The PDK used here is ASAP7 with modified .lib files: the timing, capacitance and power values were changed, while the .lef, .gds and wire RC files are unchanged. All results below are for the modified .lib, and differ from what the original PDK gives.

## config.mk

```make
export PLATFORM = asap7
export DESIGN_NAME = seq_gen
export DESIGN_NICKNAME = d
export VERILOG_FILES = /design/src/rtl/seq_pkg.sv /design/src/rtl/seq_gen_ctr.sv /design/src/rtl/seq_gen.sv
export SDC_FILE = /design/constraint.sdc
export NUM_CORES = 1
export LEC_CHECK = 0
export ABC_AREA = 1
export BUFFER_PORTS_ARGS = -buffer_cell BUFx2_ASAP7_75t_R
export CAP_MARGIN = 15
export CORE_MARGIN = 0.75
export CORE_UTILIZATION = 31
export CORNER = TC
export CTS_CLUSTER_DIAMETER = 15
export DETAILED_ROUTE_END_ITERATION = 6
export SYNTH_ARGS = -nofsm -noshare
export SYNTH_HDL_FRONTEND = slang
export SYNTH_HIERARCHICAL = 1
export SYNTH_MINIMUM_KEEP_SIZE = 0
export SYNTH_SLANG_ARGS = --single-unit
export TC_NLDM_LIB_FILES = /design/modified/asap7sc7p5t_AO_RVT_TT_nldm_211120.lib /design/modified/asap7sc7p5t_INVBUF_RVT_TT_nldm_220122.lib /design/modified/asap7sc7p5t_OA_RVT_TT_nldm_211120.lib /design/modified/asap7sc7p5t_SIMPLE_RVT_TT_nldm_211120.lib /design/modified/asap7sc7p5t_SEQ_RVT_TT_nldm_220123.lib
```

## constraint.sdc

```tcl
# times in ps, capacitances in fF
create_clock -name clk -period 603 [get_ports clk]
set_clock_uncertainty 15 [all_clocks]
set_input_delay 180.9 -clock clk [delete_from_list [all_inputs] [get_ports clk]]
set_output_delay 180.9 -clock clk [all_outputs]
set_load 0.5 [all_outputs]
```

## src/rtl/seq_pkg.sv

```systemverilog
// Shared types and constants for the serial pattern generator and the
// matching sequence detector.
// Optional feature: SEQ_GEN_GAP_EN adds the GAP state (idle cycles between
// repetitions) to the state type.
package seq_pkg;

`ifdef SEQ_GEN_GAP_EN
  typedef enum logic [1:0] {
    IDLE = 2'd0,
    SEND = 2'd1,
    GAP  = 2'd2,
    FIN  = 2'd3
  } state_t;
`else
  typedef enum logic [1:0] {
    IDLE = 2'd0,
    SEND = 2'd1,
    FIN  = 2'd3
  } state_t;
`endif

  // Default pattern, shared with the sequence detector.
  localparam logic [3:0] SEQ_PAT_DEFAULT = 4'b0110;

  // Width needed to index a pattern of n bits (at least 1).
  function automatic int idx_width(input int n);
    return (n <= 2) ? 1 : $clog2(n);
  endfunction

endpackage

```

## src/rtl/seq_gen_ctr.sv

```systemverilog
// Bit-index and repetition counters for seq_gen.
// idx is the pattern bit currently on the output; rep counts repetitions
// still owed, including the one in flight, and saturates at 1 so it can
// never wrap.
module seq_gen_ctr
  import seq_pkg::*;
#(
  parameter int CNT_W = 8,
  parameter int IDX_W = 2
) (
  input  logic             clk,
  input  logic             reset,
  input  logic             rep_load,
  input  logic [CNT_W-1:0] rep_val,
  input  logic             rep_dec,
  input  logic             idx_load,
  input  logic [IDX_W-1:0] idx_val,
  input  logic             idx_dec,
  output logic [IDX_W-1:0] idx,
  output logic             last_bit,
  output logic             last_rep
);

  logic [CNT_W-1:0] rep;

  // Load on request/restart, otherwise count down without underflow.
  always_ff @(posedge clk or posedge reset) begin
    if (reset) begin
      idx <= '0;
      rep <= '0;
    end else begin
      if (rep_load)
        rep <= rep_val;
      else if (rep_dec && (rep > CNT_W'(1)))
        rep <= rep - CNT_W'(1);
      if (idx_load)
        idx <= idx_val;
      else if (idx_dec && (idx != '0))
        idx <= idx - IDX_W'(1);
    end
  end

  assign last_bit = (idx == '0);
  assign last_rep = (rep <= CNT_W'(1));

endmodule

```

## src/rtl/seq_gen.sv

```systemverilog
// Serial pattern generator: sends PAT (MSB first) repeat_n times, optionally
// overlapping repetitions by dropping the first OVL_LEN bits of each repeat.
// Optional feature: define SEQ_GEN_GAP_EN to add the gap_len input and idle
// GAP cycles between repetitions.
module seq_gen
  import seq_pkg::*;
#(
  parameter int                PAT_W   = 4,
  parameter logic [PAT_W-1:0]  PAT     = PAT_W'(SEQ_PAT_DEFAULT),
  parameter int                OVL_LEN = 1,
  parameter int                CNT_W   = 8
) (
  input  logic             clk,
  input  logic             reset,
  input  logic             start,
  input  logic [CNT_W-1:0] repeat_n,
  input  logic             overlap,
`ifdef SEQ_GEN_GAP_EN
  input  logic [3:0]       gap_len,
`endif
  output logic             out,
  output logic             out_valid,
  output logic             frame_sync,
  output logic             busy,
  output logic             done
);

  localparam int               IDX_W     = idx_width(PAT_W);
  localparam logic [IDX_W-1:0] FIRST_IDX = IDX_W'(PAT_W - 1);
  localparam logic [IDX_W-1:0] OVL_IDX   = IDX_W'(PAT_W - 1 - OVL_LEN);

  state_t           state;
  logic             ovl_q;
  logic [IDX_W-1:0] idx, idx_val, nb_idx, restart_idx;
  logic             last_bit, last_rep;
  logic             rep_load, rep_dec, idx_load, idx_dec;
`ifdef SEQ_GEN_GAP_EN
  logic [3:0]       gap_q, gap_cnt;
`endif

  function automatic logic pat_bit(input logic [IDX_W-1:0] i);
    return PAT[i];
  endfunction

  assign restart_idx = ovl_q ? OVL_IDX : FIRST_IDX;

  seq_gen_ctr #(.CNT_W(CNT_W), .IDX_W(IDX_W)) u_ctr (
    .clk      (clk),
    .reset    (reset),
    .rep_load (rep_load),
    .rep_val  (repeat_n),
    .rep_dec  (rep_dec),
    .idx_load (idx_load),
    .idx_val  (idx_val),
    .idx_dec  (idx_dec),
    .idx      (idx),
    .last_bit (last_bit),
    .last_rep (last_rep)
  );

  // Counter control and index of the bit to present next cycle.
  always_comb begin
    rep_load = 1'b0;
    rep_dec  = 1'b0;
    idx_load = 1'b0;
    idx_dec  = 1'b0;
    idx_val  = FIRST_IDX;
    case (state)
      IDLE: if (start) begin
        rep_load = 1'b1;
        idx_load = (repeat_n != '0);
      end
      SEND: if (!last_bit) begin
        idx_dec = 1'b1;
      end else if (!last_rep) begin
        rep_dec = 1'b1;
        idx_val = restart_idx;
`ifdef SEQ_GEN_GAP_EN
        idx_load = (gap_q == 4'd0);
`else
        idx_load = 1'b1;
`endif
      end
`ifdef SEQ_GEN_GAP_EN
      GAP: if (gap_cnt == 4'd1) begin
        idx_load = 1'b1;
        idx_val  = restart_idx;
      end
`endif
      default: ;
    endcase
    nb_idx = idx_load ? idx_val : (idx - IDX_W'(1));
  end

  // FSM with registered outputs; outputs reflect the state being entered.
  always_ff @(posedge clk or posedge reset) begin
    if (reset) begin
      state      <= IDLE;
      ovl_q      <= 1'b0;
      out        <= 1'b0;
      out_valid  <= 1'b0;
      frame_sync <= 1'b0;
      busy       <= 1'b0;
      done       <= 1'b0;
`ifdef SEQ_GEN_GAP_EN
      gap_q      <= '0;
      gap_cnt    <= '0;
`endif
    end else begin
      case (state)
        IDLE: begin
          out        <= 1'b0;
          out_valid  <= 1'b0;
          frame_sync <= 1'b0;
          busy       <= 1'b0;
          done       <= 1'b0;
          if (start) begin
            ovl_q <= overlap;
`ifdef SEQ_GEN_GAP_EN
            gap_q <= gap_len;
`endif
            busy  <= 1'b1;
            if (repeat_n != '0) begin
              state      <= SEND;
              out        <= pat_bit(FIRST_IDX);
              out_valid  <= 1'b1;
              frame_sync <= 1'b1;
            end else begin
              state <= FIN;
              done  <= 1'b1;
            end
          end
        end
        SEND: begin
          if (!last_bit) begin
            out        <= pat_bit(nb_idx);
            out_valid  <= 1'b1;
            frame_sync <= 1'b0;
          end else if (!last_rep) begin
`ifdef SEQ_GEN_GAP_EN
            if (gap_q != 4'd0) begin
              state      <= GAP;
              gap_cnt    <= gap_q;
              out        <= 1'b0;
              out_valid  <= 1'b0;
              frame_sync <= 1'b0;
            end else begin
              out        <= pat_bit(nb_idx);
              out_valid  <= 1'b1;
              frame_sync <= 1'b1;
            end
`else
            out        <= pat_bit(nb_idx);
            out_valid  <= 1'b1;
            frame_sync <= 1'b1;
`endif
          end else begin
            state      <= FIN;
            out        <= 1'b0;
            out_valid  <= 1'b0;
            frame_sync <= 1'b0;
            done       <= 1'b1;
          end
        end
`ifdef SEQ_GEN_GAP_EN
        GAP: begin
          if (gap_cnt == 4'd1) begin
            state      <= SEND;
            out        <= pat_bit(nb_idx);
            out_valid  <= 1'b1;
            frame_sync <= 1'b1;
          end else begin
            gap_cnt <= gap_cnt - 4'd1;
          end
        end
`endif
        FIN: begin
          state      <= IDLE;
          out        <= 1'b0;
          out_valid  <= 1'b0;
          frame_sync <= 1'b0;
          busy       <= 1'b0;
          done       <= 1'b0;
        end
        default: state <= IDLE;
      endcase
    end
  end

endmodule

```

## asap7_excerpts/config.mk

```make
# From asap7/config.mk (excerpt)
# A value set with ?= is a default, which the design's own settings replace.
export DONT_USE_CELLS          = *x1p*_ASAP7* *xp*_ASAP7*
export DONT_USE_CELLS          += SDF* ICG*
export PLACE_DENSITY ?= 0.60
export MIN_ROUTING_LAYER       ?= M2
export MIN_CLK_ROUTING_LAYER   ?= M4
export MAX_ROUTING_LAYER       ?= M7
```

## asap7_excerpts/tech.lef

```lef
# From asap7/lef/asap7_tech_1x_201209.lef (excerpt)
LAYER M2
  TYPE ROUTING ;
  DIRECTION HORIZONTAL ;
  WIDTH 0.018 ;
  PITCH 0.045 0.036 ;
END M2
LAYER M3
  TYPE ROUTING ;
  DIRECTION VERTICAL ;
  PITCH 0.036 ;
  WIDTH 0.018 ;
END M3
LAYER M4
  TYPE ROUTING ;
  DIRECTION HORIZONTAL ;
  PITCH 0.048 ;
  WIDTH 0.024 ;
END M4
LAYER M5
  TYPE ROUTING ;
  DIRECTION VERTICAL ;
  PITCH 0.048 ;
  WIDTH 0.024 ;
END M5
LAYER M6
  TYPE ROUTING ;
  DIRECTION HORIZONTAL ;
  PITCH 0.064 ;
  WIDTH 0.032 ;
END M6
LAYER M7
  TYPE ROUTING ;
  DIRECTION VERTICAL ;
  PITCH 0.064 ;
  WIDTH 0.032 ;
  TYPE ROUTING ;
  DIRECTION VERTICAL ;
END M7
# From asap7/lef/asap7sc7p5t_28_R_1x_220121a.lef (excerpt)
SITE asap7sc7p5t
  CLASS CORE ;
  SIZE 0.054 BY 0.270 ;
END asap7sc7p5t
```

## asap7_excerpts/setRC.tcl

```tcl
# From asap7/setRC.tcl (excerpt)
# Resistance in kohm and capacitance in fF, per um of wire. Final timing uses extracted values instead.
set_layer_rc -layer M2 -resistance 4.62311E-02 -capacitance 1.84542E-01
set_layer_rc -layer M3 -resistance 3.63251E-02 -capacitance 1.53955E-01
set_layer_rc -layer M4 -resistance 2.03083E-02 -capacitance 1.89434E-01
set_layer_rc -layer M5 -resistance 1.93005E-02 -capacitance 1.71593E-01
set_layer_rc -layer M6 -resistance 1.18619E-02 -capacitance 1.76146E-01
set_layer_rc -layer M7 -resistance 1.25311E-02 -capacitance 1.47030E-01
set_wire_rc -signal -resistance 3.23151E-02 -capacitance 1.73323E-01
set_wire_rc -clock -resistance 5.13971E-02 -capacitance 1.44549E-01
```

## asap7_excerpts/modified/cells.lib

```liberty
/* Modified .lib (not the original ASAP7 values) */
/* Excerpt of the modified library that the flow read. It holds, for a selection of cell families,
   the type with the most instances after synthesis of run 1. Some cells of the worst setup path
   after synthesis of run 1 are included. Delay tables are given for some arcs of that path, cut to
   the rows and columns near its slews and loads. Where several tables fit an arc's edges, the
   slowest sets its delay; tables that set no delay on this path are left out. Further tables are
   examples, with their first few index points only. All files have the units and conditions of the
   first. Other cells, attributes and tables are omitted. */
/* /design/modified/asap7sc7p5t_AO_RVT_TT_nldm_211120.lib (modified) */
library (asap7sc7p5t_AO_RVT_TT_nldm_211120) {
  delay_model : table_lookup;
  capacitive_load_unit (1,ff);
  leakage_power_unit : "1pW";
  time_unit : "1ps";
  voltage_unit : "1V";
  input_threshold_pct_fall : 50;
  input_threshold_pct_rise : 50;
  nom_voltage : 0.7;
  output_threshold_pct_fall : 50;
  output_threshold_pct_rise : 50;
  slew_lower_threshold_pct_fall : 10;
  slew_lower_threshold_pct_rise : 10;
  slew_upper_threshold_pct_fall : 90;
  slew_upper_threshold_pct_rise : 90;
  lu_table_template (delay_template_7x7_x1) {
    variable_1 : input_net_transition;
    variable_2 : total_output_net_capacitance;
  }
  cell (AOI21x1_ASAP7_75t_R) {
    area : 0.11664;
    leakage_power () {
      value : 48.2444;
    }
    pin (Y) {
      direction : output;
      function : "(!A1 * !B) + (!A2 * !B)";
      max_capacitance : 23.04;
      timing () {
        related_pin : "A2";
        timing_sense : negative_unate;
        timing_type : combinational;
        cell_fall (delay_template_7x7_x1) {
          index_1 ("10, 20");
          index_2 ("0.36, 0.72, 1.44");
          values ( \
            "6.72035, 7.67087, 9.46832", \
            "8.23088, 9.32016, 11.3572" \
          );
        }
      }
      timing () {
        related_pin : "B";
        timing_sense : negative_unate;
        timing_type : combinational;
        when : "(A1 * !A2)";
        cell_rise (delay_template_7x7_x1) {
          index_1 ("5, 10, 20");
          index_2 ("0.72, 1.44");
          values ( \
            "8.73468, 11.1942", \
            "9.99098, 12.4952", \
            "12.6485, 15.2346" \
          );
        }
      }
    }
    pin (A1) {
      direction : input;
      capacitance : 0.990143;
    }
    pin (A2) {
      direction : input;
      capacitance : 0.857327;
    }
    pin (B) {
      direction : input;
      capacitance : 1.00959;
    }
  }
}
/* /design/modified/asap7sc7p5t_INVBUF_RVT_TT_nldm_220122.lib (modified) */
library (asap7sc7p5t_INVBUF_RVT_TT_nldm_211120) {
  lu_table_template (delay_template_7x7_x1) {
    variable_1 : input_net_transition;
    variable_2 : total_output_net_capacitance;
  }
  power_lut_template (power_template_7x7_x1) {
    variable_1 : input_transition_time;
    variable_2 : total_output_net_capacitance;
  }
  cell (BUFx4f_ASAP7_75t_R) {
    area : 0.11664;
    leakage_power () {
      value : 122.783;
    }
    pin (Y) {
      direction : output;
      function : "A";
      max_capacitance : 184.32;
      timing () {
        related_pin : "A";
        timing_sense : positive_unate;
        timing_type : combinational;
        cell_rise (delay_template_7x7_x1) {
          index_1 ("10, 20");
          index_2 ("5.76, 11.52, 23.04");
          values ( \
            "18.676, 23.9384, 34.0572", \
            "21.5172, 26.7481, 36.8022" \
          );
        }
      }
    }
    pin (A) {
      direction : input;
      capacitance : 0.974064;
    }
  }
  cell (INVx1_ASAP7_75t_R) {
    area : 0.04374;
    leakage_power () {
      value : 29.1605;
    }
    pin (Y) {
      direction : output;
      function : "!A";
      max_capacitance : 46.08;
      internal_power () {
        related_pin : "A";
        rise_power (power_template_7x7_x1) {
          index_1 ("5, 10");
          index_2 ("0.72, 1.44, 2.88");
          values ( \
            "0.213974, 0.219572, 0.223355", \
            "0.204577, 0.209859, 0.211476" \
          );
        }
      }
    }
    pin (A) {
      direction : input;
      capacitance : 0.539337;
    }
  }
  cell (INVx2_ASAP7_75t_R) {
    area : 0.05832;
    pin (Y) {
      direction : output;
      function : "!A";
      max_capacitance : 92.16;
      timing () {
        related_pin : "A";
        timing_sense : negative_unate;
        timing_type : combinational;
        cell_rise (delay_template_7x7_x1) {
          index_1 ("5, 10, 20, 40");
          index_2 ("1.44, 2.88, 5.76");
          values ( \
            "6.75321, 9.79133, 15.8129", \
            "8.61052, 11.6349, 17.6184", \
            "11.5135, 15.412, 21.6117", \
            "15.4637, 20.8868, 28.9236" \
          );
        }
        cell_fall (delay_template_7x7_x1) {
          index_1 ("5, 10, 20, 40");
          index_2 ("5.76, 11.52, 23.04");
          values ( \
            "13.3639, 23.0604, 42.4965", \
            "15.0896, 24.8393, 44.2142", \
            "18.831, 28.5263, 47.9879", \
            "25.2008, 36.1536, 55.5281" \
          );
        }
      }
    }
    pin (A) {
      direction : input;
      capacitance : 1.03774;
    }
  }
}
/* /design/modified/asap7sc7p5t_OA_RVT_TT_nldm_211120.lib (modified) */
library (asap7sc7p5t_OA_RVT_TT_nldm_211120) {
  lu_table_template (delay_template_7x7_x1) {
    variable_1 : input_net_transition;
    variable_2 : total_output_net_capacitance;
  }
  cell (OA21x2_ASAP7_75t_R) {
    area : 0.10206;
    pin (Y) {
      direction : output;
      function : "(A1 * B) + (A2 * B)";
      max_capacitance : 92.16;
      timing () {
        related_pin : "A2";
        timing_sense : positive_unate;
        timing_type : combinational;
        cell_fall (delay_template_7x7_x1) {
          index_1 ("10, 20, 40");
          index_2 ("1.44, 2.88");
          values ( \
            "20.5925, 23.4334", \
            "23.176, 26.0158", \
            "28.1112, 30.9675" \
          );
        }
      }
    }
    pin (A1) {
      direction : input;
      capacitance : 0.715542;
    }
    pin (A2) {
      direction : input;
      capacitance : 0.754509;
    }
    pin (B) {
      direction : input;
      capacitance : 0.738724;
    }
  }
  cell (OAI21x1_ASAP7_75t_R) {
    area : 0.11664;
    leakage_power () {
      value : 89.6544;
    }
    pin (Y) {
      direction : output;
      function : "(!A1 * !A2) + (!B)";
      max_capacitance : 46.08;
    }
    pin (A1) {
      direction : input;
      capacitance : 1.435;
    }
    pin (A2) {
      direction : input;
      capacitance : 1.22872;
    }
    pin (B) {
      direction : input;
      capacitance : 1.61339;
    }
  }
}
/* /design/modified/asap7sc7p5t_SIMPLE_RVT_TT_nldm_211120.lib (modified) */
library (asap7sc7p5t_SIMPLE_RVT_TT_nldm_211120) {
  lu_table_template (delay_template_7x7_x1) {
    variable_1 : input_net_transition;
    variable_2 : total_output_net_capacitance;
  }
  power_lut_template (power_template_7x7_x1) {
    variable_1 : input_transition_time;
    variable_2 : total_output_net_capacitance;
  }
  cell (AND2x2_ASAP7_75t_R) {
    area : 0.08748;
    leakage_power () {
      value : 50.9272;
    }
    pin (Y) {
      direction : output;
      function : "(A * B)";
      max_capacitance : 92.16;
    }
    pin (A) {
      direction : input;
      capacitance : 0.507492;
    }
    pin (B) {
      direction : input;
      capacitance : 0.552638;
    }
  }
  cell (AND3x1_ASAP7_75t_R) {
    area : 0.08748;
    pin (Y) {
      direction : output;
      function : "(A * B * C)";
      max_capacitance : 46.08;
      timing () {
        related_pin : "C";
        timing_sense : positive_unate;
        timing_type : combinational;
        cell_rise (delay_template_7x7_x1) {
          index_1 ("5, 10");
          index_2 ("0.72, 1.44, 2.88");
          values ( \
            "30.0591, 34.8949, 43.2402", \
            "31.3269, 36.1544, 44.4893" \
          );
        }
      }
    }
    pin (A) {
      direction : input;
      capacitance : 0.619243;
    }
    pin (B) {
      direction : input;
      capacitance : 0.580666;
    }
    pin (C) {
      direction : input;
      capacitance : 0.579904;
    }
  }
  cell (NAND2x1_ASAP7_75t_R) {
    area : 0.08748;
    leakage_power () {
      value : 31.0201;
    }
    pin (Y) {
      direction : output;
      function : "(!A) + (!B)";
      max_capacitance : 46.08;
      timing () {
        related_pin : "A";
        timing_sense : negative_unate;
        timing_type : combinational;
        cell_rise (delay_template_7x7_x1) {
          index_1 ("5, 10");
          index_2 ("0.72, 1.44");
          values ( \
            "11.4148, 14.6754", \
            "13.3018, 16.6694" \
          );
        }
      }
      internal_power () {
        related_pin : "B";
        rise_power (power_template_7x7_x1) {
          index_1 ("5, 10");
          index_2 ("0.72, 1.44, 2.88");
          values ( \
            "0.265636, 0.276203, 0.284761", \
            "0.255186, 0.263465, 0.273041" \
          );
        }
      }
    }
    pin (A) {
      direction : input;
      capacitance : 1.25753;
    }
    pin (B) {
      direction : input;
      capacitance : 1.25772;
    }
  }
  cell (NOR2x1_ASAP7_75t_R) {
    area : 0.08748;
    leakage_power () {
      value : 50.8789;
    }
    pin (Y) {
      direction : output;
      function : "(!A * !B)";
      max_capacitance : 46.08;
      timing () {
        related_pin : "A";
        timing_sense : negative_unate;
        timing_type : combinational;
        cell_rise (delay_template_7x7_x1) {
          index_1 ("5, 10, 20");
          index_2 ("0.72, 1.44, 2.88");
          values ( \
            "13.6743, 17.808, 25.9515", \
            "15.8897, 20.056, 28.2419", \
            "19.407, 24.0431, 32.2728" \
          );
        }
      }
    }
    pin (A) {
      direction : input;
      capacitance : 1.02139;
    }
    pin (B) {
      direction : input;
      capacitance : 1.03752;
    }
  }
  cell (OR3x1_ASAP7_75t_R) {
    area : 0.08748;
    leakage_power () {
      value : 40.5025;
    }
    pin (Y) {
      direction : output;
      function : "(A) + (B) + (C)";
      max_capacitance : 46.08;
      timing () {
        related_pin : "A";
        timing_sense : positive_unate;
        timing_type : combinational;
        cell_rise (delay_template_7x7_x1) {
          index_1 ("5, 10");
          index_2 ("0.72, 1.44");
          values ( \
            "12.3734, 15.2195", \
            "13.9318, 16.7725" \
          );
        }
      }
    }
    pin (A) {
      direction : input;
      capacitance : 0.532358;
    }
    pin (B) {
      direction : input;
      capacitance : 0.497756;
    }
    pin (C) {
      direction : input;
      capacitance : 0.498013;
    }
  }
  cell (TIEHIx1_ASAP7_75t_R) {
    area : 0.04374;
    leakage_power () {
      value : 0.412112;
    }
    pin (H) {
      direction : output;
      function : "1";
    }
  }
  cell (XOR2x2_ASAP7_75t_R) {
    area : 0.16038;
    leakage_power () {
      value : 141.184;
    }
    pin (Y) {
      direction : output;
      function : "(A * !B) + (!A * B)";
      max_capacitance : 92.16;
      timing () {
        related_pin : "A";
        timing_sense : positive_unate;
        timing_type : combinational;
        when : "!B";
        cell_rise (delay_template_7x7_x1) {
          index_1 ("5, 10");
          index_2 ("1.44, 2.88");
          values ( \
            "22.3974, 26.1959", \
            "23.5703, 27.3662" \
          );
        }
      }
    }
    pin (A) {
      direction : input;
      capacitance : 0.810337;
    }
    pin (B) {
      direction : input;
      capacitance : 0.855387;
    }
  }
}
/* /design/modified/asap7sc7p5t_SEQ_RVT_TT_nldm_220123.lib (modified) */
library (asap7sc7p5t_SEQ_RVT_TT_nldm_220123) {
  lu_table_template (delay_template_7x7) {
    variable_1 : input_net_transition;
    variable_2 : total_output_net_capacitance;
  }
  power_lut_template (passive_power_template_7x1) {
    variable_1 : input_transition_time;
  }
  cell (DFFASRHQNx1_ASAP7_75t_R) {
    area : 0.37908;
    leakage_power () {
      value : 138.506;
    }
    pin (QN) {
      direction : output;
      function : "IQN";
      max_capacitance : 46.08;
      timing () {
        related_pin : "CLK";
        timing_sense : non_unate;
        timing_type : rising_edge;
        cell_rise (delay_template_7x7) {
          index_1 ("5, 10, 20");
          index_2 ("0.72, 1.44");
          values ( \
            "63.5946, 70.026", \
            "65.7333, 72.1625", \
            "69.894, 76.3447" \
          );
        }
      }
    }
    pin (CLK) {
      direction : input;
      capacitance : 0.615656;
      internal_power () {
        when : "(!D * !RESETN * !SETN * !QN)";
        rise_power (passive_power_template_7x1) {
          index_1 ("5, 10, 20");
          values ( \
            "0.397851, 0.393521, 0.38625" \
          );
        }
      }
    }
    pin (D) {
      direction : input;
      capacitance : 0.747033;
    }
    pin (RESETN) {
      direction : input;
      capacitance : 0.983921;
    }
    pin (SETN) {
      direction : input;
      capacitance : 1.43567;
    }
    ff (IQN,IQNN) {
      clear : "!SETN";
      clocked_on : "CLK";
      next_state : "!D";
      preset : "!RESETN";
    }
  }
}
```

(results with the modified .lib)
# == The excerpt's cells in the synthesized netlist of run 1 ==
# synth_cell_usage
cell,n,total_area_um2
INVx1,28,1.225
DFFASRHQNx1,18,6.823
NAND2x1,13,1.137
AOI21x1,9,1.050
OR3x1,9,0.787
OAI21x1,8,0.933
OA21x2,6,0.612
NOR2x1,6,0.525
XOR2x2,3,0.481
AND2x2,2,0.175
AND3x1,2,0.175
INVx2,2,0.117
TIEHIx1,2,0.087
BUFx4f,1,0.117
other types (19),38,4.301
total,147,18.546

# == Slew, load and delay along the worst setup path after synthesis of run 1 ==
# Ideal clock, no wire load.
# synth_path_start
kind,input to register
port_arrival_ps,180.9
# synth_path_arcs
cell,pins,edge_in_out,in_slew_ps,load_fF,arc_delay_ps
AND3x1,C to Y,rise to rise,0.0,0.61,28.1
BUFx3,A to Y,rise to rise,16.9,4.74,21.3
BUFx4f,A to Y,rise to rise,15.8,7.86,22.2
INVx2,A to Y,rise to fall,18.5,6.33,19.2
AND2x2,A to Y,fall to fall,25.1,0.75,33.0
OA21x2,A2 to Y,fall to fall,10.4,1.01,19.9
AOI21x1,B to Y,fall to rise,8.1,0.86,10.0
AOI21x1,A2 to Y,rise to fall,13.8,1.04,9.1
INVx2,A to Y,fall to rise,11.9,0.75,7.6
# synth_capture
t_arrival_ps,351.4
required_time_ps,565.0
slack_ps,213.6

(results with the modified .lib)
==> results of run 1 <==
-- cell families after synthesis --
group | Yosys count | synth area share, %
flip-flops | 18 | 36.8
XOR/XNOR | 5 | 4.40
other | 2 | 0.472
AO/OA/AOI/OAI | 37 | 23.0
buffers and inverters | 39 | 11.6
AND/OR/NAND/NOR | 46 | 23.8
-- sequential cells by signal (all words and copies together), names as in the netlist --
| signal | count |
|---|---|
| busy | 1 |
| done | 1 |
| frame_sync | 1 |
| out | 1 |
| out_valid | 1 |
| ovl_q | 1 |
| state | 2 |
| u_ctr/idx | 2 |
| u_ctr/rep | 8 |
-- final timing paths --
check	start	endpoint	slack [ps]	depth (start not counted)
max in group asynchronous	reset	u_ctr/rep[3]	408	2
setup reg to reg	u_ctr/rep[2]	u_ctr/rep[7]	198	11
min in group asynchronous	reset	frame_sync	126	2
hold reg to reg	out_valid	out_valid	51	1
hold / removal	out_valid	out_valid	51	1
setup / recovery	u_ctr/rep[2]	u_ctr/rep[7]	198	11
-- worst max-delay path: stages, from the launching register on --
cell and delay [ps]:
DFFASRHQNx1 109, NAND2x2 44, NOR2x2 28, NAND2x1 22, INVx1 16, INVx1 15
NAND2x1 18, NOR2x2 27, INVx1 18, AOI21x1 37, NAND2x1 23, OAI21x1 14
-- area by class of cell --
| cell class | count | area, um^2 | share of cell area [%] |
|---|---|---|---|
| tie cells | 19 | 0.831 | 3.76 |
| flip-flops and latches | 18 | 6.82 | 30.9 |
| inverters | 36 | 1.87 | 8.44 |
| clock buffers | 3 | 0.219 | 0.989 |
| repair buffers | 17 | 1.25 | 5.67 |
| well taps | 56 | 1.63 | 7.38 |
| multi-input cells | 88 | 9.49 | 42.9 |
-- power groups by stage --
stage | clock (uW) | combinational [uW] | sequential [uW]
global route | 23.4 | 192 | 107
finish | 21.8 | 182 | 105
global placement | 0 | 182 | 107
detailed placement | 0 | 183 | 107
CTS | 22.4 | 183 | 106
floorplan | 0 | 166 | 105
-- layer usage --
layer	vias to the layer above	share of wire (%)
M1	506	-
M2	669	44
M3	36	46
M4	13	5.2
M5	0	3.2
M6	0	0
M7	-	0
-- Yosys cell counts (3+ instances only) --
cell type    count
NOR2x2           3
OR2x2            7
NAND2x1         13
OA21x2           6
INVx1           28
AOI21x1          9
OR3x1            9
AO21x1           5
NOR2x1           6
DFFASRHQNx1     18
XOR2x2           3
OAI21x1          8
INVx4            4
-- metrics by stage --
| step | std cells | hold WS [ps] | area (um^2) |
|---|---|---|---|
| after floorplan | 164 | 49.9 | 19.3 |
| after global placement | 234 | 52.5 | 21.9 |
| after detailed placement | 234 | 52.7 | 21.9 |
| after CTS | 237 | 50.6 | 22.1 |
| after global routing | 237 | 52.2 | 22.1 |
| final | 237 | 51.4 | 22.1 |
==> key figures, run 1 <==
GRT
  • Global route overflow: 0
  • Global-route usage over all layers: under 10%
  • Largest net degree at the start of global routing: 22
  • Global-route M4 utilization: 1.52%
  • Global-route layer with the greatest usage: M2
  • GR M2 Demand/Resource: 11.0%
  • Global-route track usage on M3: 9.01%
  • Via count of the first global-routing pass: 1197
  • First-pass GRT wire length: 528 um

Pwr
  • Clock power share: between 7 and 8%
  • Static leakage power: 0.00682 uW
  • Internal portion of total power: about 180 uW
  • Power per Cell Area: 14000 nW/um^2
  • NetSw: 125 uW
  • Proportion of power drawn by flip-flops and latches: 34.1%
  • Post-route total power: 309 uW
  • Worst IR Drop VDD: 2620 uV
  • Sw frac: 40.4%
  • Combinational Power Share: 58.8%

Drt
  • DR WL M3: 143 um
  • ANT nets after route: 0
  • Number of vias per cell after detailed routing: 5.16
  • Initial DRT Pass Iterations: 2
  • Routed length on M4: 16 um
  • Number of design rule violations left after detail routing: 0
  • DRT iter0 DRCs: 10
  • Routed length on M2: 137 um
  • Vias post-DR: 1224
  • WL final: 308 um
  • Average wire length per cell after detail routing: 1.30 um

CTS
  • Cts bufs inserted: 3
  • Buffer count from post-CTS setup fixing: 0
  • CTS root buf: BUFx2
  • H-tree depth: 1
  • Clock tree from TritonCTS: built
  • Clock latency on the worst-skew pair: 42 ps
  • Gates resized, CTS repair: 0
  • Clock sink count: 18
  • Maximum buffer depth of the clock tree: 2
  • Clk slew on worst S/H paths: ~33 ps
  • Number of hold-repair buffers added at the cts stage: 0

Floorplan
  • I/O Pins: 17
  • Die Footprint: 85.3 um^2
  • Effective utilization at floorplan: about a third
  • Horizontal die dimension: 9.23 um
  • Core Area: 58.4 um^2
  • Die H: 9.23 um
  • Total number of placement rows: 28

Timing
  • Number of pins exceeding their max-slew limit in the final report: 0
  • Setup ws final: about 200 ps
  • Setup repair after global routing missed its margin: false
  • Final min period: 405 ps
  • Final setup TNS: 0 ps
  • Least-Margin Pin Slew: 121 ps
  • Achievable Freq: 2470 MHz
  • Final critical-path share of the clock period: 67.1%
  • Tightest slew margin relative to the limit: 62.2%
  • Final hold vios: 0
  • Final setup viols: 0

Finish
  • Most common library cell in the layout ignoring fill and taps: INVx1
  • # diodes: 0
  • Area Overhead vs Synth: 19.3%
  • Layout net count: approximately 200
  • Commonest non-fill, non-tap cells in the layout: 28 x INVx1, 19 x TIEHIx1, 19 x BUFx2
  • Share of post-route cells with drive strength above 1: 31.5%
  • Core utilization of the finished layout: 37.9%
  • FILL cells: 329

Worst setup path
  • Crit-path max FO: 7
  • Worst Path Required: slightly above 600 ps
  • Critical path type: reg -> reg
  • Startpoint kind of the worst setup timing path: register
  • Data arrival time of the critical path: 414 ps
  • Critical Path Sink Type: register

Synth
  • Yosys top cell area share: between 30% and 40%
  • Part of the Yosys area used for sequential elements: 36.8%
  • Count of distinct cell types in the synthesized netlist: 33
  • Ys Warns: 33
  • Post-synthesis cell count: roughly 150
  • Library cell occupying the most area in the post-synthesis netlist: DFFASRHQNx1
  • Post-synthesis instance area: 18.5 um^2
  • Synth area leaders: DFFASRHQNx1 37%, INVx1 6.6%, NAND2x1 6.1%
  • Fraction of registers with async set or reset after synthesis: 100%
  • Mean instance size in the synthesized netlist: 0.126 um^2
  • Total of flip-flops plus latches after synthesis: 18
  • Primary FF master, synth: DFFASRHQNx1

Placed design
  • Hpwl dp: 246 um
  • Post-placement setup slack: 174 ps
  • Final RePlAce weighted congestion: 0.538
  • Port Buffers: 16

Job
  • Number of max-cap violations: 0

Outcome
  • Status: finished, final reports clean

Min path
  • Worst Hold Class: reg -> reg
No activity file was read; power rests on OpenSTA's default activity.
==> run 2: changes to the inputs <==
--- a/config.mk
+++ b/config.mk
@@ -5,7 +5,7 @@
 export SDC_FILE = /design/constraint.sdc
 export NUM_CORES = 1
 export LEC_CHECK = 0
-export ABC_AREA = 1
+export ABC_AREA = 0
 export BUFFER_PORTS_ARGS = -buffer_cell BUFx2_ASAP7_75t_R
 export CAP_MARGIN = 15
 export CORE_MARGIN = 0.75
==> constraint.sdc (replaced) <==
# times in ps, capacitances in fF
create_clock -name clk -period 390 [get_ports clk]
set_clock_uncertainty 15 [all_clocks]
set_input_delay 117 -clock clk [delete_from_list [all_inputs] [get_ports clk]]
set_output_delay 117 -clock clk [all_outputs]
set_load 0.5 [all_outputs]
(results with the modified .lib)
==> key figures, run 2 <==
Outcome
  • Status: finished, final reports clean

Synth
  • Count of distinct cell types in the synthesized netlist: 31
  • Library cell occupying the most area in the post-synthesis netlist: DFFASRHQNx1
  • Ys Warns: 33
  • Cell types with the highest counts after synthesis: 23 x INVx1, 18 x DFFASRHQNx1, 10 x AND2x2, 8 x AO21x1
  • Yosys top cell area share: between 40% and 50%
  • Post-synthesis instance area: 16.7 um^2
  • Mean instance size in the synthesized netlist: 0.135 um^2
  • Synth area leaders: DFFASRHQNx1 41%, INVx1 6.0%, AND2x2 5.2%
  • Post-synthesis cell count: 124
  • Total of flip-flops plus latches after synthesis: 18
  • Fraction of registers with async set or reset after synthesis: 100%
  • Library cell with the highest instance count after synthesis: INVx1
  • Primary FF master, synth: DFFASRHQNx1
  • Part of the Yosys area used for sequential elements: between 40% and 50%

Pwr
  • Power per Cell Area: between 15000 and 20000 nW/um^2
  • Worst IR Drop VDD: ~3000 uV
  • Static leakage power: 0.00603 uW

Worst setup path
  • Startpoint kind of the worst setup timing path: register
  • Crit-path max FO: 5
  • Worst path slowest cell: DFFASRHQNx1
  • Largest stage delay on the critical path: 97 ps
  • Worst Path Required: roughly 400 ps
  • Data arrival time of the critical path: 368 ps
  • List of cells traversed by the critical path: AND4x2 -> AND2x2 -> OR4x1 -> INVx2 -> INVx1 -> AOI21x1 -> XNOR2x2 -> AO21x2
  • Critical Path Sink Type: register
  • Critical path type: reg -> reg

Placed design
  • Cell area after placement: 20.1 um^2
  • Post-placement setup slack: around 40 ps
  • Number of placed instances, taps included: 208
  • Final RePlAce weighted congestion: 0.522
  • Hpwl dp: 239 um
  • Port Buffers: 16

Timing
  • Achievable Freq: 2800 MHz
  • Setup repair after global routing missed its margin: false
  • Number of pins exceeding their max-slew limit in the final report: 0
  • Tightest slew margin relative to the limit: around 64%
  • Hold Slack: slightly below 60 ps
  • Final setup viols: 0
  • Final hold vios: 0
  • Least-Margin Pin Slew: 117 ps
  • Setup ws final: around 32 ps
  • Final critical-path share of the clock period: 91.7%
  • Final setup TNS: 0 ps
  • Final min period: 358 ps

Drt
  • Initial DRT Pass Iterations: 3
  • Number of design rule violations left after detail routing: 0
  • Number of vias per cell after detailed routing: 5.51
  • Routed length on M2: 121 um
  • WL final: 295 um
  • DR WL M3: 140 um
  • Vias post-DR: roughly 1200
  • DRT iter0 DRCs: 29
  • Average wire length per cell after detail routing: approximately 1.4 um
  • ANT nets after route: 0
  • Routed length on M4: 26 um

Job
  • Number of max-cap violations: 0

GRT
  • Global-route M4 utilization: under 10%
  • Global-route track usage on M3: between 9 and 10%
  • First-pass GRT wire length: between 500 and 600 um
  • Global-route layer with the greatest usage: M2
  • Global-route usage over all layers: approximately 5.1%
  • Via count of the first global-routing pass: 1164
  • Global route overflow: 0
  • GR M2 Demand/Resource: between 10% and 20%
  • Largest net degree at the start of global routing: 16

Finish
  • FILL cells: 270
  • Area Overhead vs Synth: 22.6%
  • Largest register FFs: 8
  • Most common library cell in the layout ignoring fill and taps: INVx1
  • Share of post-route cells with drive strength above 1: between 30 and 40%
  • Area of all placed cells without fillers: 20.5 um^2
  • Largest register by flop count: u_ctr/rep
  • # diodes: 0
  • Non-filler instance count after layout: between 200 and 250
  • Biggest regs: u_ctr/rep x8, state x2, u_ctr/idx x2
  • Layout net count: 173
  • Commonest non-fill, non-tap cells in the layout: 23 x INVx1, 19 x TIEHIx1, 19 x BUFx2

CTS
  • Clock sink count: 18
  • Clk slew on worst S/H paths: about 35 ps
  • Cts bufs inserted: 3
  • Maximum buffer depth of the clock tree: 2
  • Gates resized, CTS repair: 0
  • H-tree depth: 1
  • Buffer count from post-CTS setup fixing: 0
  • Clock latency on the worst-skew pair: between 40 and 50 ps
  • CTS root buf: BUFx2
  • Number of hold-repair buffers added at the cts stage: 0
  • Clock tree from TritonCTS: built

Floorplan
  • Effective utilization at floorplan: 32.7%
  • Total number of placement rows: 26
  • I/O Pins: 17
  • Die Footprint: 78.3 um^2
  • Core Area: 51.2 um^2
  • Horizontal die dimension: 8.85 um
  • Die H: 8.85 um

Min path
  • Worst Hold Class: reg -> reg
## run 2: changes by cell type after synthesis, moves of 5 or more
cell      previous run  this run
NAND2x1             13         7
OR3x1                9         2
AOI21x1              9         4
OAI21x1              8         0
AND2x2               2        10
OR2x2                7         0
AOI211x1             0         5
INVx1               28        23
AND3x1               2         7
## run 2: cell type report
class	instances	area, um^2	share of cell area (%)
timing repair buffer	22	1.69	8.24
tap	52	1.52	7.39
multi-input combinational	72	8.11	39.5
tie	19	0.831	4.05
clock buffer	4	0.423	2.06
sequential	18	6.82	33.3
inverter	25	1.12	5.47
## run 2: path summary, 6_finish.rpt
kind | from | end | slack (ps) | cells after the start
max | u_ctr/rep[5] | u_ctr/rep[0] | 32 | 8
min | frame_sync | frame_sync | 58 | 1
max reg2reg | u_ctr/rep[5] | u_ctr/rep[0] | 32 | 8
min reg2reg | frame_sync | frame_sync | 58 | 1
max in group asynchronous | reset | u_ctr/rep[4] | 262 | 2
min in group asynchronous | reset | frame_sync | 60 | 2
## run 2: critical path, delay by kind of cell (launching register included)
| kind | cells | cell delay, ps |
|---|---|---|
| xor gates and xnor gates | 1 | 31 |
| DFF | 1 | 97 |
| AOI/OAI and AO/OA | 2 | 44 |
| and+or+nand+nor | 3 | 120 |
| buffers and inverters | 2 | 32 |
## run 2: cells by family after synthesis
kind of cell	after synthesis	synth area share [%]
xor+xnor	2	2.00
simple gates	37	22.1
buf+inv	32	10.3
flops	18	40.8
other cells	2	0.523
compound gates	33	24.3
## run 2: metrics by stage
step / total power [uW] / util, %
2_1_floorplan: 297 / -
4_1_cts: 375 / 40.1
5_1_grt: 387 / 40.1
6_report: 374 / 40.1
3_5_place_dp: 325 / 39.3
3_3_place_gp: 323 / 39.3
## run 2: power by group
group / switching [uW] / internal [uW]
Clock: 21.5 / 30.5
Combinational: 74.5 / 101
Sequential: 18.3 / 128
## run 2: per-layer routing
layer / vias up / part of all wire, %
M6: 0 / 0
M4: 6 / 8.8
M7: - / 0
M5: 0 / 2.4
M3: 57 / 47
M1: 468 / -
M2: 637 / 41
==> run 3: changes to the inputs <==
--- a/config.mk
+++ b/config.mk
@@ -11,8 +11,9 @@
 export CORE_MARGIN = 0.75
 export CORE_UTILIZATION = 31
 export CORNER = TC
-export CTS_CLUSTER_DIAMETER = 15
+export CTS_CLUSTER_DIAMETER = 20
 export DETAILED_ROUTE_END_ITERATION = 6
+export PLACE_DENSITY_LB_ADDON = 0.2
 export SYNTH_ARGS = -nofsm -noshare
 export SYNTH_HDL_FRONTEND = slang
 export SYNTH_HIERARCHICAL = 1
(results with the modified .lib)
==> key figures, run 3 (synthesis gave the netlist of run 2 again) <==
Pwr
  • Power per Cell Area: 18100 nW/um^2
  • Sw frac: 30.8%
  • NetSw: 114 uW
  • Worst IR Drop VDD: roughly 2800 uV
  • Combinational Power Share: 46.0%
  • Static leakage power: 0.00598 uW
  • Proportion of power drawn by flip-flops and latches: 40.0%
  • Internal portion of total power: approximately 260 uW
  • Clock power share: 14.0%

CTS
  • Gates resized, CTS repair: 0
  • Clk slew on worst S/H paths: 35 ps
  • Clock latency on the worst-skew pair: 42 ps
  • Maximum buffer depth of the clock tree: 2
  • Clock tree from TritonCTS: built
  • Number of hold-repair buffers added at the cts stage: 0
  • Cts bufs inserted: 3
  • Buffer count from post-CTS setup fixing: 0
  • H-tree depth: 1
  • CTS root buf: BUFx2
  • Clock sink count: 18

Drt
  • Average wire length per cell after detail routing: approximately 1.4 um
  • Number of design rule violations left after detail routing: 0
  • Vias post-DR: 1199
  • Number of vias per cell after detailed routing: about 5.7
  • DRT iter0 DRCs: 31
  • Initial DRT Pass Iterations: 2
  • ANT nets after route: 0
  • WL final: between 300 and 400 um

Timing
  • Final hold vios: 0
  • Final min period: 366 ps
  • Least-Margin Pin Slew: 119 ps
  • Number of pins exceeding their max-slew limit in the final report: 0
  • Final setup TNS: 0 ps
  • Final critical-path share of the clock period: a little over nine tenths
  • Setup repair after global routing missed its margin: false
  • Final setup viols: 0
  • Achievable Freq: between 2000 and 3000 MHz
  • Tightest slew margin relative to the limit: 62.8%
  • Setup ws final: 24.5 ps

Worst setup path
  • Startpoint kind of the worst setup timing path: register
  • Critical Path Sink Type: register
  • Crit-path max FO: 5
  • Critical path type: reg -> reg
  • Worst Path Required: 399 ps
  • Data arrival time of the critical path: 375 ps

GRT
  • Via count of the first global-routing pass: 1166
  • First-pass GRT wire length: 516 um
  • Global-route usage over all layers: roughly 5.2%
  • Global route overflow: 0
  • Largest net degree at the start of global routing: 16

Job
  • Number of max-cap violations: 0

Placed design
  • Cell area after placement: 20.0 um^2
  • Post-placement setup slack: 37.6 ps
  • Hpwl dp: 236 um
  • Final RePlAce weighted congestion: approximately 0.52
  • Port Buffers: 16

Floorplan
  • Total number of placement rows: 26
  • Core Area: 51.2 um^2
  • Die H: 8.85 um
  • I/O Pins: 17
  • Effective utilization at floorplan: 32.7%
  • Horizontal die dimension: 8.85 um
  • Die Footprint: ~80 um^2

Outcome
  • Status: finished, final reports clean

Min path
  • Worst Hold Class: reg -> reg

Finish
  • Most common library cell in the layout ignoring fill and taps: INVx1
  • # diodes: 0
  • FILL cells: 275
  • Share of post-route cells with drive strength above 1: 33.3%
  • Largest register by flop count: u_ctr/rep
  • Area Overhead vs Synth: 22.0%
  • Area of all placed cells without fillers: 20.4 um^2
  • Largest register FFs: 8
  • Biggest regs: u_ctr/rep x8, state x2, u_ctr/idx x2
  • Commonest non-fill, non-tap cells in the layout: 23 x INVx1, 19 x TIEHIx1, 19 x BUFx2
  • Layout net count: around 170
[run 3: final cells by class]
cell class / instances / area, um^2 / share of cell area, %
inverters: 25 / 1.12 / 5.50
repair buffers: 21 / 1.60 / 7.85
tie cells: 19 / 0.831 / 4.07
multi-input cells: 72 / 8.11 / 39.7
well taps: 52 / 1.52 / 7.42
clock buffers: 4 / 0.423 / 2.07
flip-flops and latches: 18 / 6.82 / 33.4
[run 3: power groups by stage]
stage	combinational (uW)	clock [uW]	sequential [uW]
after global placement	170	0	151
after detailed placement	170	0	151
final	170	52.0	148
after global routing	179	54.4	150
after CTS	171	52.7	148
after floorplan	146	0	151
[run 3: routing by layer]
layer  routed length, um  up-vias  track usage, %
M7                     0        -               0
M6                     0        0               0
M5                     8        0            2.07
M4                    19        9            1.55
M3                   145       43            9.93
M2                   129      681            11.8
M1                     -      466               -
[run 3: final timing paths]
check / startpoint / end / cells past startpoint / slack [ps]
max in group asynchronous: reset / u_ctr/idx[1] / 2 / 259
setup / recovery: u_ctr/rep[3] / u_ctr/rep[0] / 8 / 24
setup reg to reg: u_ctr/rep[3] / u_ctr/rep[0] / 8 / 24
hold reg to reg: frame_sync / frame_sync / 1 / 58
min in group asynchronous: reset / state[1] / 2 / 61
hold / removal: frame_sync / frame_sync / 1 / 58
[run 3: metrics by stage]
| stage | power (uW) | utilization [%] | hold WS (ps) | std cells |
|---|---|---|---|---|
| 3_3_place_gp | 321 | 39.1 | 61.3 | 207 |
| 6_report | 370 | 39.9 | 58.2 | 211 |
| 5_1_grt | 383 | 39.9 | 61.3 | 211 |
| 3_5_place_dp | 321 | 39.1 | 61.0 | 207 |
| 4_1_cts | 372 | 39.9 | 58.7 | 211 |
| 2_1_floorplan | 297 | - | 55.8 | 141 |
[run 3: critical path, cell delays in order, from the launching register on]
cell and delay (ps):
DFFASRHQNx1 98, AND3x1 48, AND2x2 36, OR4x1 41
INVx2 15, INVx1 17, AOI21x1 27, XNOR2x2 32
AO21x2 17
